===== config.mk =====
export PLATFORM = ihp-sg13g2
export DESIGN_NAME = cam_frame_writer_flat
export DESIGN_NICKNAME = d
export VERILOG_FILES = /design/src/rtl/cam_frame_writer_if.sv /design/src/rtl/cam_frame_writer.sv /design/src/flat_wrapper.sv
export SDC_FILE = /design/constraint.sdc
export NUM_CORES = 1
export LEC_CHECK = 0
export BUFFER_PORTS_ARGS = -buffer_cell sg13g2_buf_2
export CORE_UTILIZATION = 50
export DETAILED_ROUTE_END_ITERATION = 8
export PLACE_DENSITY = 0.71
export SYNTH_ARGS = -nofsm -noshare
export SYNTH_HDL_FRONTEND = slang
export SYNTH_SLANG_ARGS = --single-unit
export TNS_END_PERCENT = 30

===== constraint.sdc =====
create_clock -name clk -period 2.5 [get_ports clk]
set_input_delay 0.25 -clock clk [delete_from_list [all_inputs] [get_ports clk]]
set_output_delay 0.25 -clock clk [all_outputs]
set_load 0.05 [all_outputs]

===== src/rtl/cam_frame_writer_if.sv =====
// Write-burst handshake between cam_frame_writer (master) and the sdram_top write port (slave).
interface cam_frame_writer_if;
    logic        wr_sdram_req;
    logic        wr_sdram_ack;
    logic [23:0] wr_sdram_add;

    modport master (
        output wr_sdram_req,
        output wr_sdram_add,
        input  wr_sdram_ack
    );

    modport slave (
        input  wr_sdram_req,
        input  wr_sdram_add,
        output wr_sdram_ack
    );
endinterface


===== src/rtl/cam_frame_writer.sv =====
// Issues one SDRAM write burst per camera row while the write FIFO holds enough data.
// Frames start on the VSYNC falling edge; tracks per-frame burst counts and FIFO overflow.
module cam_frame_writer #(
    parameter int unsigned BURST_LEN      = 512,
    parameter int unsigned ROWS_PER_FRAME = 750,
    parameter int unsigned LEVEL_TH       = 512,
    parameter int unsigned OVF_TH         = 2040
) (
    input  logic                      clk,
    input  logic                      rst_n,
    input  logic                      enable,
    input  logic                      cam_vsyn,
    input  logic [1:0]                cam_bank,
    input  logic [10:0]               fifo_used,
    cam_frame_writer_if.master        sdram,
    output logic                      clear_fifo,
    output logic                      frame_done,
    output logic [12:0]               burst_cnt_r,
    output logic                      overflow
);

    // Column field is one full burst wide and always starts at 0.
    localparam int unsigned ColBits = $clog2(BURST_LEN);
    localparam logic [10:0] LevelTh = 11'(LEVEL_TH);
    localparam logic [10:0] OvfTh   = 11'(OVF_TH);
    localparam logic [12:0] RowsMax = 13'(ROWS_PER_FRAME);

    typedef enum logic [2:0] {StIdle, StArm, StReq, StCool, StDone} state_e;

    state_e      state_q, state_d;
    logic        v1, v2;
    logic        lvl_ok_d1, lvl_ok_d2;
    logic        ovf_d1, ovf_d2;
    logic        cool_q;
    logic        start_pend;
    logic [12:0] row_q;
    logic [12:0] count_q;
    logic [1:0]  bank_q;

    logic        fstart;
    logic        start_now;
    logic        ack_in_req;
    logic [12:0] row_next;
    logic        last_row;

    assign fstart     = ~v1 & v2;
    // A start seen during REQ is deferred until the burst has been acked.
    assign start_now  = (state_q != StReq) & (fstart | start_pend);
    assign ack_in_req = (state_q == StReq) & sdram.wr_sdram_ack;
    assign row_next   = row_q + 13'd1;
    assign last_row   = (row_next == RowsMax);

    always_ff @(posedge clk or negedge rst_n) begin
        if (!rst_n) begin
            state_q <= StIdle;
        end else begin
            state_q <= state_d;
        end
    end

    always_comb begin
        state_d = state_q;
        if (start_now) begin
            state_d = StArm;
        end else begin
            unique case (state_q)
                StIdle: state_d = StIdle;
                StArm: begin
                    if (enable && lvl_ok_d2 && (row_q < RowsMax)) begin
                        state_d = StReq;
                    end
                end
                StReq: begin
                    if (ack_in_req) begin
                        state_d = last_row ? StDone : StCool;
                    end
                end
                StCool: begin
                    if (cool_q) begin
                        state_d = StArm;
                    end
                end
                StDone: state_d = StDone;
                default: state_d = StIdle;
            endcase
        end
    end

    always_comb begin
        sdram.wr_sdram_req = (state_q == StReq);
        sdram.wr_sdram_add = {bank_q, row_q, {ColBits{1'b0}}};
    end

    always_ff @(posedge clk or negedge rst_n) begin
        if (!rst_n) begin
            v1          <= 1'b0;
            v2          <= 1'b0;
            lvl_ok_d1   <= 1'b0;
            lvl_ok_d2   <= 1'b0;
            ovf_d1      <= 1'b0;
            ovf_d2      <= 1'b0;
            overflow    <= 1'b0;
            clear_fifo  <= 1'b0;
            frame_done  <= 1'b0;
            cool_q      <= 1'b0;
            start_pend  <= 1'b0;
            row_q       <= '0;
            count_q     <= '0;
            bank_q      <= '0;
            burst_cnt_r <= '0;
        end else begin
            v1         <= cam_vsyn;
            v2         <= v1;
            lvl_ok_d1  <= (fifo_used >= LevelTh);
            lvl_ok_d2  <= lvl_ok_d1;
            ovf_d1     <= (fifo_used >= OvfTh);
            ovf_d2     <= ovf_d1;
            overflow   <= overflow | ovf_d2;
            clear_fifo <= start_now;
            frame_done <= ack_in_req & last_row;
            cool_q     <= (state_q == StCool) & ~cool_q;

            if (start_now) begin
                row_q       <= '0;
                bank_q      <= cam_bank;
                burst_cnt_r <= count_q;
                count_q     <= '0;
                start_pend  <= 1'b0;
            end else begin
                if (ack_in_req) begin
                    row_q   <= row_next;
                    count_q <= count_q + 13'd1;
                end
                if ((state_q == StReq) && fstart) begin
                    start_pend <= 1'b1;
                end
            end
        end
    end

endmodule


===== src/flat_wrapper.sv =====
// flat-port wrapper written by rule: the top's interface ports become plain ports
module cam_frame_writer_flat 
#(
    parameter int unsigned BURST_LEN      = 512,
    parameter int unsigned ROWS_PER_FRAME = 750,
    parameter int unsigned LEVEL_TH       = 512,
    parameter int unsigned OVF_TH         = 2040
)
  (clk, rst_n, enable, cam_vsyn, cam_bank, fifo_used, clear_fifo, frame_done, burst_cnt_r, overflow, sdram_wr_sdram_req, sdram_wr_sdram_add, sdram_wr_sdram_ack);
  cam_frame_writer_if sdram_i ();
  input  logic clk;
  input  logic rst_n;
  input  logic enable;
  input  logic cam_vsyn;
  input  logic [1:0] cam_bank;
  input  logic [10:0] fifo_used;
  output logic clear_fifo;
  output logic frame_done;
  output logic [12:0] burst_cnt_r;
  output logic overflow;
  output wire logic [$bits(sdram_i.wr_sdram_req)-1:0] sdram_wr_sdram_req;
  output wire logic [$bits(sdram_i.wr_sdram_add)-1:0] sdram_wr_sdram_add;
  input wire logic [$bits(sdram_i.wr_sdram_ack)-1:0] sdram_wr_sdram_ack;
  assign sdram_wr_sdram_req = sdram_i.wr_sdram_req;
  assign sdram_wr_sdram_add = sdram_i.wr_sdram_add;
  assign sdram_i.wr_sdram_ack = sdram_wr_sdram_ack;
  cam_frame_writer #(.BURST_LEN(BURST_LEN), .ROWS_PER_FRAME(ROWS_PER_FRAME), .LEVEL_TH(LEVEL_TH), .OVF_TH(OVF_TH)) u_core (.clk(clk), .rst_n(rst_n), .enable(enable), .cam_vsyn(cam_vsyn), .cam_bank(cam_bank), .fifo_used(fifo_used), .sdram(sdram_i), .clear_fifo(clear_fifo), .frame_done(frame_done), .burst_cnt_r(burst_cnt_r), .overflow(overflow));
endmodule

==> impl_results.md, run 1 <==
- Worst setup margin: 1.020 ns
- Crit-path max FO: 8
- Dpl cell area: 5314 µm²
- Clock Latency Late Sink: 0.24 ns
- Share of cells above drive strength 1: 20.68%
- Tcrit/Tclk final: 59.20%
- N_diodes: 0
- Netlist cell types: 37
- Hold Buf Count CTS: 0
- Pre-CTS WS: 1.100 ns
- Metal4 Usage GRT: 0%
- Core area: 9299 µm²
- Worst EP required: 2.25 ns
- GR Util Metal3: 10.87%
- Syn avg cell area: 18.94 µm²
- Worst r2r src: u_core.state_q[1]
- Internal Power: 1578 µW
- Sequential share of power: 64.3%
- CTS Buf Count: 9
- CP Depth: 4
- DIE AREA: 17970 µm²
- Post-route minimum period: 1.480 ns
- Antenna-violating nets left: 0
- GRT overflow: 0
- Layout Nets: 343
- Worst Setup SP: u_core.state_q[1]
- Crit path max-delay family: simple AND/OR/NAND/NOR gates
- Pins Over Slew Limit: 0
- Worst path cell trace: nor2b_2, nand2_2, inv_2, buf_2
- Path type of the worst setup path: reg2out
- WP buf/inv: 2
- Vias in the first global route: 2225
- Post-synthesis sequential area ratio: 54.92%
- Synth Register Bits: 55
- Port bufs: 46
- Synth Warn #: 1
- Outcome: finished, final reports clean
- Final hold viol count: 0
- Lkg Pwr: 0.2664 µW
- H-tree depth: 3
- Worst Setup End Kind: output pin
- Vias: 2038
- Most frequent cell after synthesis: dfrbpq_1
- Residual DRC: 0
- Worst Skew: 0.005731 ns
- Design Area, Final: 5450 µm²
- Clk buf depth: 2
- GRT busiest layer: Metal2
- Logic pwr share: 20.6%
- Die width: 134.1 µm
- IO Count: 59
- Switching share of power: 23.75%
- FF-to-FF End: u_core.row_q[4]
- Starting Density: 52.76%
- Total power: 2070 µW
- Final Wtd Congestion: 0.5327
- Switching power: 491.6 µW
- Worst Tran Pin Value: 0.3099 ns
- Rel. slew slack: 87.64%
- Max_cap viols: 0
- Clock Pin Slew Worst Setup and Hold Paths: 0.05 ns
- Row count: 25
- Via/cell ratio: 6.290
- Max-fanout violation count: 0
- Largest net degree at the start of global routing: 9
- Hold Path Class: in2reg
- Metal2 wire length: 4.647 mm
- Clock sink total: 55
- Synth top area share: 54.92%
- Setup_tns: 0 ns
- Synth area leader: dfrbpq_1
- Max Fclk: 675.6 MHz
- Clk pwr share: 15.1%
- Gr usage total: 6.983%
- Die height: 134.1 µm
- Wire length per cell: 26.48 µm
- Crit path max-delay cell type: dfrbpq_1
- DRT iter0 DRCs: 158
- Metal4 wire length: 119 µm
- CP max stage delay: 0.25 ns
- R2r setup slk: 1.08 ns
- Power Density: 379.8 nW/µm²
- Crit path capture: sdram_wr_sdram_req
- Metal2 usage: 17.87%
- CTS tree: built
- Area Overhead vs Synth: 11.09%
- Post-Syn Area: 4906 µm²
- FF-to-FF path depth: 6
- Tap cells: 0
- Drt total wl: 8.578 mm
- Worst VDD drop: 3.661 mV
- Initial antenna violation count: 0
- Setup crit start kind: flop
- Most frequent cells after synthesis: dfrbpq_1 (55), mux2_1 (17), inv_1 (16), nor2_1 (16), nand4_1 (15)
- Synth Flop Type: dfrbpq_1
- WHS: 0.09608 ns
- First-pass GRT wire length: 14.05 mm
- CTS Root Cell: buf_4
- Post CTS Setup Buffer Count: 0
- Final setup fails: 0
- Synth area leaders: dfrbpq_1 (55%), mux2_1 (6.3%), nand4_1 (3.3%)
- Routed wl Metal3: 3.811 mm
- RSZ-0062 raised after global routing: false
- CTS-repair resized insts: 0
- Drt pass-1 iters: 4
- HPWL Detailed: 6.594 mm
- Cell count after synthesis: 259
- Worst EP arrival: 1.23 ns
==> sequential cells by signal, summed over array words and instances (netlist names) <==
name and flops:
u_core.lvl_ok_d1 1, u_core.start_pend 1, u_core.v2 1, u_core.lvl_ok_d2 1, u_core.count_q 13, u_core.ovf_d1 1
u_core.v1 1, u_core.cool_q 1, u_core.overflow 1, u_core.row_q 13, u_core.burst_cnt_r 13, u_core.frame_done 1
u_core.bank_q 2, u_core.ovf_d2 1, u_core.state_q 3, u_core.clear_fifo 1
==> worst min path at each step <==
stage | startpoint | endpoint | slack (ns) | depth (start not counted)
final | cam_vsyn | u_core.v1 | 0.1 | 1
after global routing | cam_vsyn | u_core.v1 | 0.07 | 1
after CTS | cam_vsyn | u_core.v1 | 0.09 | 1
after detailed placement | u_core.lvl_ok_d1 | u_core.lvl_ok_d2 | 0.19 | 0
after global placement | u_core.lvl_ok_d1 | u_core.lvl_ok_d2 | 0.19 | 0
after floorplan | u_core.lvl_ok_d1 | u_core.lvl_ok_d2 | 0.18 | 0
==> stage by stage <==
step | cells | utilization [%]
floorplan | 267 | -
detailed placement | 314 | 57.15
finish | 324 | 58.61
CTS | 324 | 58.61
global placement | 314 | 57.15
global route | 324 | 58.61
==> placed cells by master, fill, tap and decap left out, drive strengths merged <==
master  Yosys  final
buf        18     74
dfrbpq     55     55
mux2       20     20
inv        17     18
nor2       17     17
nand4      15     15
nand3      14     14
nand2      14     14
nor4       13     13
xnor2      10     10
nand2b     10     10
o21ai       9      9
tielo       1      9
nor3        9      9
a221oi      6      6
a21oi       6      6
nand3b      5      5
or2         4      4
a21o        4      4
xor2        3      3
and4        2      2
and2        2      2
nor2b       2      2
a22oi       1      1
and3        1      1
or3         1      1
==> kinds of logic after synthesis <==
family	share of synthesized area [%]
AO/OA/AOI/OAI	5.805
XOR/XNOR	3.846
buffers and inverters	6.102
multiplexers	7.507
other	0.1479
flip-flops	54.92
AND/OR/NAND/NOR	21.67
==> area by class of cell <==
type                            count  area, µm²
Fill cell                         488       3848
Sequential cell                    55       2694
Multi-Input combinational cell    168       1905
Timing Repair Buffer               65      555.2
Clock buffer                        9      130.6
Inverter                           17      94.35
Tie cell                            9      65.32
Clock inverter                      1      5.443
==> worst register-to-register path: stages (launching register included) <==
cell and delay, ns:
dfrbpq_1 0.25, nor2b_2 0.23, a22oi_1 0.25, buf_1 0.21, buf_1 0.17, nand3b_1 0.14, o21ai_1 0.05
==> power groups by stage <==
stage	clock (µW)	combinational (µW)	sequential, µW
2_1_floorplan	0	267	1410
3_3_place_gp	0	420	1350
3_5_place_dp	0	428	1350
4_1_cts	322	429	1330
5_1_grt	355	464	1340
6_report	313	426	1330
==> per-layer routing <==
layer   up-vias  share of wire (%)
Metal5        -                  0
Metal4        0                1.4
Metal3       29                 44
Metal2      931                 54
Metal1     1078                  -
(Power assumes the default switching activity.)
==> inputs of run 2 (changes only) <==
- clock period: 2.5 -> 1.51 ns (I/O delays scaled with it)
==> impl_results.md, run 2 (same netlist as run 1, synthesis figures left out) <==
- GRT overflow: 0
- Max_cap viols: 0
- Vias: 2004
- Post-route minimum period: 1.347 ns
- Max-fanout violation count: 0
- Worst EP required: 1.36 ns
- Row count: 25
- Final Wtd Congestion: 0.5300
- N_diodes: 0
- H-tree depth: 3
- RSZ-0062 raised after global routing: false
- Port bufs: 46
- Clk buf depth: 2
- Power Density: 625.0 nW/µm²
- Setup crit start kind: flop
- Pins Over Slew Limit: 0
- Commonest non-fill, non-tap cells in the layout: dfrbpq_1 (55), buf_2 (49), buf_1 (18)
- IO Count: 59
- Share of cells above drive strength 1: 21.41%
- Area Overhead vs Synth: 11.83%
- Die height: 134.1 µm
- Post CTS Setup Buffer Count: 0
- Starting Density: 52.76%
- Path type of the worst setup path: reg2out
- Crit-path max FO: 8
- CTS Root Cell: buf_4
- Final core occ: 59.00%
- Worst Tran Pin Value: 0.3207 ns
- Clock Latency Late Sink: 0.23 ns
- DRT iter0 DRCs: 133
- Die width: 134.1 µm
- Largest net degree at the start of global routing: 9
- Hold Path Class: in2reg
- Final hold viol count: 0
- Antenna-violating nets left: 0
- Vias in the first global route: 2122
- Via/cell ratio: 6.128
- Worst Skew: 0.005034 ns
- Clock Pin Slew Worst Setup and Hold Paths: 0.05 ns
- Outcome: finished, final reports clean
- Biggest regs: u_core.burst_cnt_r: 13 flops, u_core.count_q: 13 flops, u_core.row_q: 13 flops
- Final non-filler cell total: 327
- Wire length per cell: 26.12 µm
- Worst EP arrival: 1.20 ns
- Final setup fails: 0
- Clock sink total: 55
- Lkg Pwr: 0.2637 µW
- First-pass GRT wire length: 13.74 mm
- Tcrit/Tclk final: 89.22%
- Drt total wl: 8.542 mm
- Worst Setup End Kind: output pin
- Setup_tns: 0 ns
- Worst VDD drop: 13.74 mV
- CTS tree: built
- Rel. slew slack: 87.21%
- Tap cells: 0
- HPWL Detailed: 6.671 mm
- Layout Nets: 346
- Leading cell type in the layout, fill and taps excluded: dfrbpq_1
- Max Fclk: 742.2 MHz
- Residual DRC: 0
- DIE AREA: 17970 µm²
- Initial antenna violation count: 0
- CTS Buf Count: 9
- Placed insts: 316
- Core area: 9299 µm²
- Gr usage total: 6.914%
- Drt pass-1 iters: 4
run 2: changes by cell type in the layout (fill, tap and decap cells not counted), sizes merged:
| cell | delta |
|---|---|
| buf | +2 |
| dlygate4sd3 | +1 |
run 2: worst paths after layout:
path / startpoint / end / slack [ns] / cells after the start
min in group asynchronous: rst_n / u_core.overflow / 0.28 / 2
max: u_core.state_q[1] / sdram_wr_sdram_req / 0.16 / 4
max reg2reg: u_core.state_q[1] / u_core.row_q[4] / 0.26 / 6
min reg2reg: u_core.lvl_ok_d1 / u_core.lvl_ok_d2 / 0.20 / 0
max in group asynchronous: rst_n / u_core.burst_cnt_r[10] / 0.94 / 3
min: fifo_used[6] / u_core.ovf_d1 / 0.07 / 3
run 2: critical path, stage by stage, from the launching register on:
cell and delay [ns]:
dfrbpq_1 0.24, nor2b_2 0.23, nand2_2 0.19, inv_2 0.12, buf_2 0.18
run 2: power breakdown:
| part | switching [µW] | internal [µW] | total [µW] |
|---|---|---|---|
| combinational | 447 | 263 | 710 |
| clock | 294 | 222 | 516 |
| sequential | 68.4 | 2140 | 2200 |
run 2: area by class of cell:
| class | count | area (µm²) |
|---|---|---|
| Multi-Input combinational cell | 168 | 1905 |
| Fill cell | 486 | 3812 |
| Tie cell | 9 | 65.32 |
| Clock buffer | 9 | 130.6 |
| Clock inverter | 1 | 5.443 |
| Sequential cell | 55 | 2694 |
| Timing Repair Buffer | 68 | 591.5 |
| Inverter | 17 | 94.35 |
run 2: repair_timing:
action	CTS	global route
gates resized for setup	0	0
hold endpoints to repair	1	0
hold buffers	1	0
run 2: metrics by stage:
| step | cell area [µm²] | power [µW] | hold WS [ns] | worst slack [ns] |
|---|---|---|---|---|
| final | 5487 | 3429 | 0.06906 | 0.1627 |
| after global routing | 5487 | 3565 | 0.04394 | 0.06315 |
| after CTS | 5487 | 3456 | 0.05673 | 0.1612 |
| after detailed placement | 5334 | 2945 | 0.1881 | 0.2702 |
| after global placement | 5334 | 2930 | 0.1839 | 0.3093 |
| after floorplan | 4964 | 2776 | 0.1832 | 0.3755 |
run 2: per-layer routing:
metal   up-vias  global-route usage, %  wire, µm
Metal1     1085                      -         -
Metal2      873                  18.16      4680
Metal3       42                  10.41      3699
Metal4        4                      0       150
Metal5        -                      0        12
==> inputs of run 3 (changes only) <==
--- a/config.mk
+++ b/config.mk
@@ -7,6 +7,7 @@
 export LEC_CHECK = 0
-export BUFFER_PORTS_ARGS = -buffer_cell sg13g2_buf_2
 export CORE_UTILIZATION = 50
 export DETAILED_ROUTE_END_ITERATION = 8
-export PLACE_DENSITY = 0.71
+export DONT_BUFFER_PORTS = 1
+export PLACE_DENSITY = 0.64
+export SLEW_MARGIN = 40
 export SYNTH_ARGS = -nofsm -noshare
==> constraint.sdc (replaced) <==
create_clock -name clk -period 1.51 [get_ports clk]
set_input_delay 0.302 -clock clk [delete_from_list [all_inputs] [get_ports clk]]
set_output_delay 0.302 -clock clk [all_outputs]
set_load 0.05 [all_outputs]
==> impl_results.md, run 3 (same netlist as run 1, synthesis figures left out) <==
- Final setup fails: 0
- Initial antenna violation count: 0
- Setup crit start kind: flop
- R2r setup slk: 0.25 ns
- Crit-path max FO: 8
- Biggest regs: u_core.burst_cnt_r: 13 flops, u_core.count_q: 13 flops, u_core.row_q: 13 flops
- Post-route minimum period: 1.384 ns
- Largest net degree at the start of global routing: 56
- Clock sink total: 55
- CTS Buf Count: 9
- Via/cell ratio: 6.560
- Outcome: finished, final reports clean
- Die width: 134.1 µm
- Max Fclk: 722.7 MHz
- Wire length per cell: 27.65 µm
- Crit path max-delay cell type: dfrbpq_1
- WHS: 0.08950 ns
- Worst EP arrival: 1.08 ns
- Lkg Pwr: 0.2853 µW
- Path type of the worst setup path: reg2out
- Layout Nets: 303
- Power Density: 660.4 nW/µm²
- DRT iter0 DRCs: 54
- Final hold viol count: 0
- Metal2 wire length: 3.987 mm
- Crit path max-delay family: simple AND/OR/NAND/NOR gates
- Worst EP required: 1.21 ns
- Leading cell type in the layout, fill and taps excluded: dfrbpq_1
- Tcrit/Tclk final: 91.64%
- Pins Over Slew Limit: 0
- Max_cap viols: 0
- Internal Power: 2572 µW
- Routed wl Metal3: 3.746 mm
- First-pass GRT wire length: 12.45 mm
- Drt pass-1 iters: 4
- Starting Density: 52.76%
- Port bufs: 0
- Area of the multi-input gates: 1905 µm²
- Share of cells above drive strength 1: 7.746%
- Worst Setup End Kind: output pin
- Clock Latency Late Sink: 0.24 ns
- DIE AREA: 17970 µm²
- Drt total wl: 7.853 mm
- Worst VDD drop: 9.983 mV
- Antenna-violating nets left: 0
- Residual DRC: 0
- Tap cells: 0
- CTS Root Cell: buf_4
- Switching power: 784.6 µW
- IO Count: 59
- N_diodes: 0
- Commonest non-fill, non-tap cells in the layout: dfrbpq_1 (55), buf_1 (24), inv_1 (17), mux2_1 (17), nor2_1 (16)
- Logic pwr share: 15.9%
- H-tree depth: 3
- Clock Pin Slew Worst Setup and Hold Paths: 0.05 ns
- Worst path cell trace: nor2b_2, nand2_2, inv_4
- Die height: 134.1 µm
- Fill cells: 497
- Final core occ: 54.65%
- Clk pwr share: 15.5%
- Max-fanout violation count: 0
- Final Wtd Congestion: 0.5684
- Clk buf depth: 2
- Setup_tns: 0 ns
- Core area: 9299 µm²
- Switching share of power: 23.37%
- CTS tree: built
- Row count: 25
- Worst Tran Pin Value: 0.3323 ns
- Metal4 wire length: 119 µm
- RSZ-0062 raised after global routing: false
- Hold Buf Count CTS: 0
- Hold Path Class: in2reg
- HPWL Detailed: 5.709 mm
- CP max stage delay: 0.25 ns
- GRT overflow: 0
- Reg area: 2694 µm²
- Vias: 1863
- Rel. slew slack: 86.75%
- Gr usage total: 6.277%
- Worst Skew: 0.006951 ns
- Area Overhead vs Synth: 3.587%
- Vias in the first global route: 1973
- Sequential share of power: 68.5%
- WP buf/inv: 1
-- run 3: power by group through the flow --
stage                     combinational [µW]  clock [µW]  sequential [µW]
after floorplan                          442           0             2330
after detailed placement                 530           0             2330
after CTS                                534         541             2300
final                                    535         521             2300
after global routing                     584         597             2310
after global placement                   525           0             2330
-- run 3: cell type report --
cell class                      instances  area share (%)
Tie cell                                9           1.285
Multi-Input combinational cell        168           37.49
Sequential cell                        55           53.02
Inverter                               17           1.928
Clock buffer                            9           2.571
Clock inverter                          1          0.1071
Timing Repair Buffer                   25           3.606
-- run 3: routing by layer --
metal	track usage, %	vias to the layer above	part of all wire (%)
Metal1	-	995	-
Metal2	15.04	841	51
Metal3	10.55	27	48
Metal4	0	0	1.5
Metal5	0	-	0
-- run 3: stage by stage --
stage	power (µW)	setup WS [ns]	cell area, µm²	std cells
after detailed placement	2861	0.2395	4942	274
final	3356	0.1262	5082	284
after global routing	3491	0.02574	5082	284
after CTS	3377	0.05898	5079	284
after floorplan	2776	0.3755	4964	267
after global placement	2854	0.2817	4942	274
-- run 3: path summary, 6_finish.rpt --
path                              startpoint               endpoint  depth (start not counted)
min                                 cam_vsyn              u_core.v1                          0
min in group asynchronous              rst_n        u_core.row_q[5]                          0
max                        u_core.state_q[1]     sdram_wr_sdram_req                          3
max in group asynchronous              rst_n  u_core.burst_cnt_r[4]                          0
min reg2reg                    u_core.ovf_d1          u_core.ovf_d2                          0
max reg2reg                u_core.state_q[1]        u_core.row_q[4]                          6
-- run 3: repair_timing --
action,CTS,global route
setup buffers,0,0
gates resized for setup,0,1
setup endpoints to repair,0,1
-- run 3: worst reg2reg max path: cells and delay by family (launching register included) --
kind	cells	stage delay [ns]
AOI/OAI and AO/OA	2	0.26
buffers and inverters	2	0.30
DFF	1	0.25
and+or+nand+nor	2	0.34
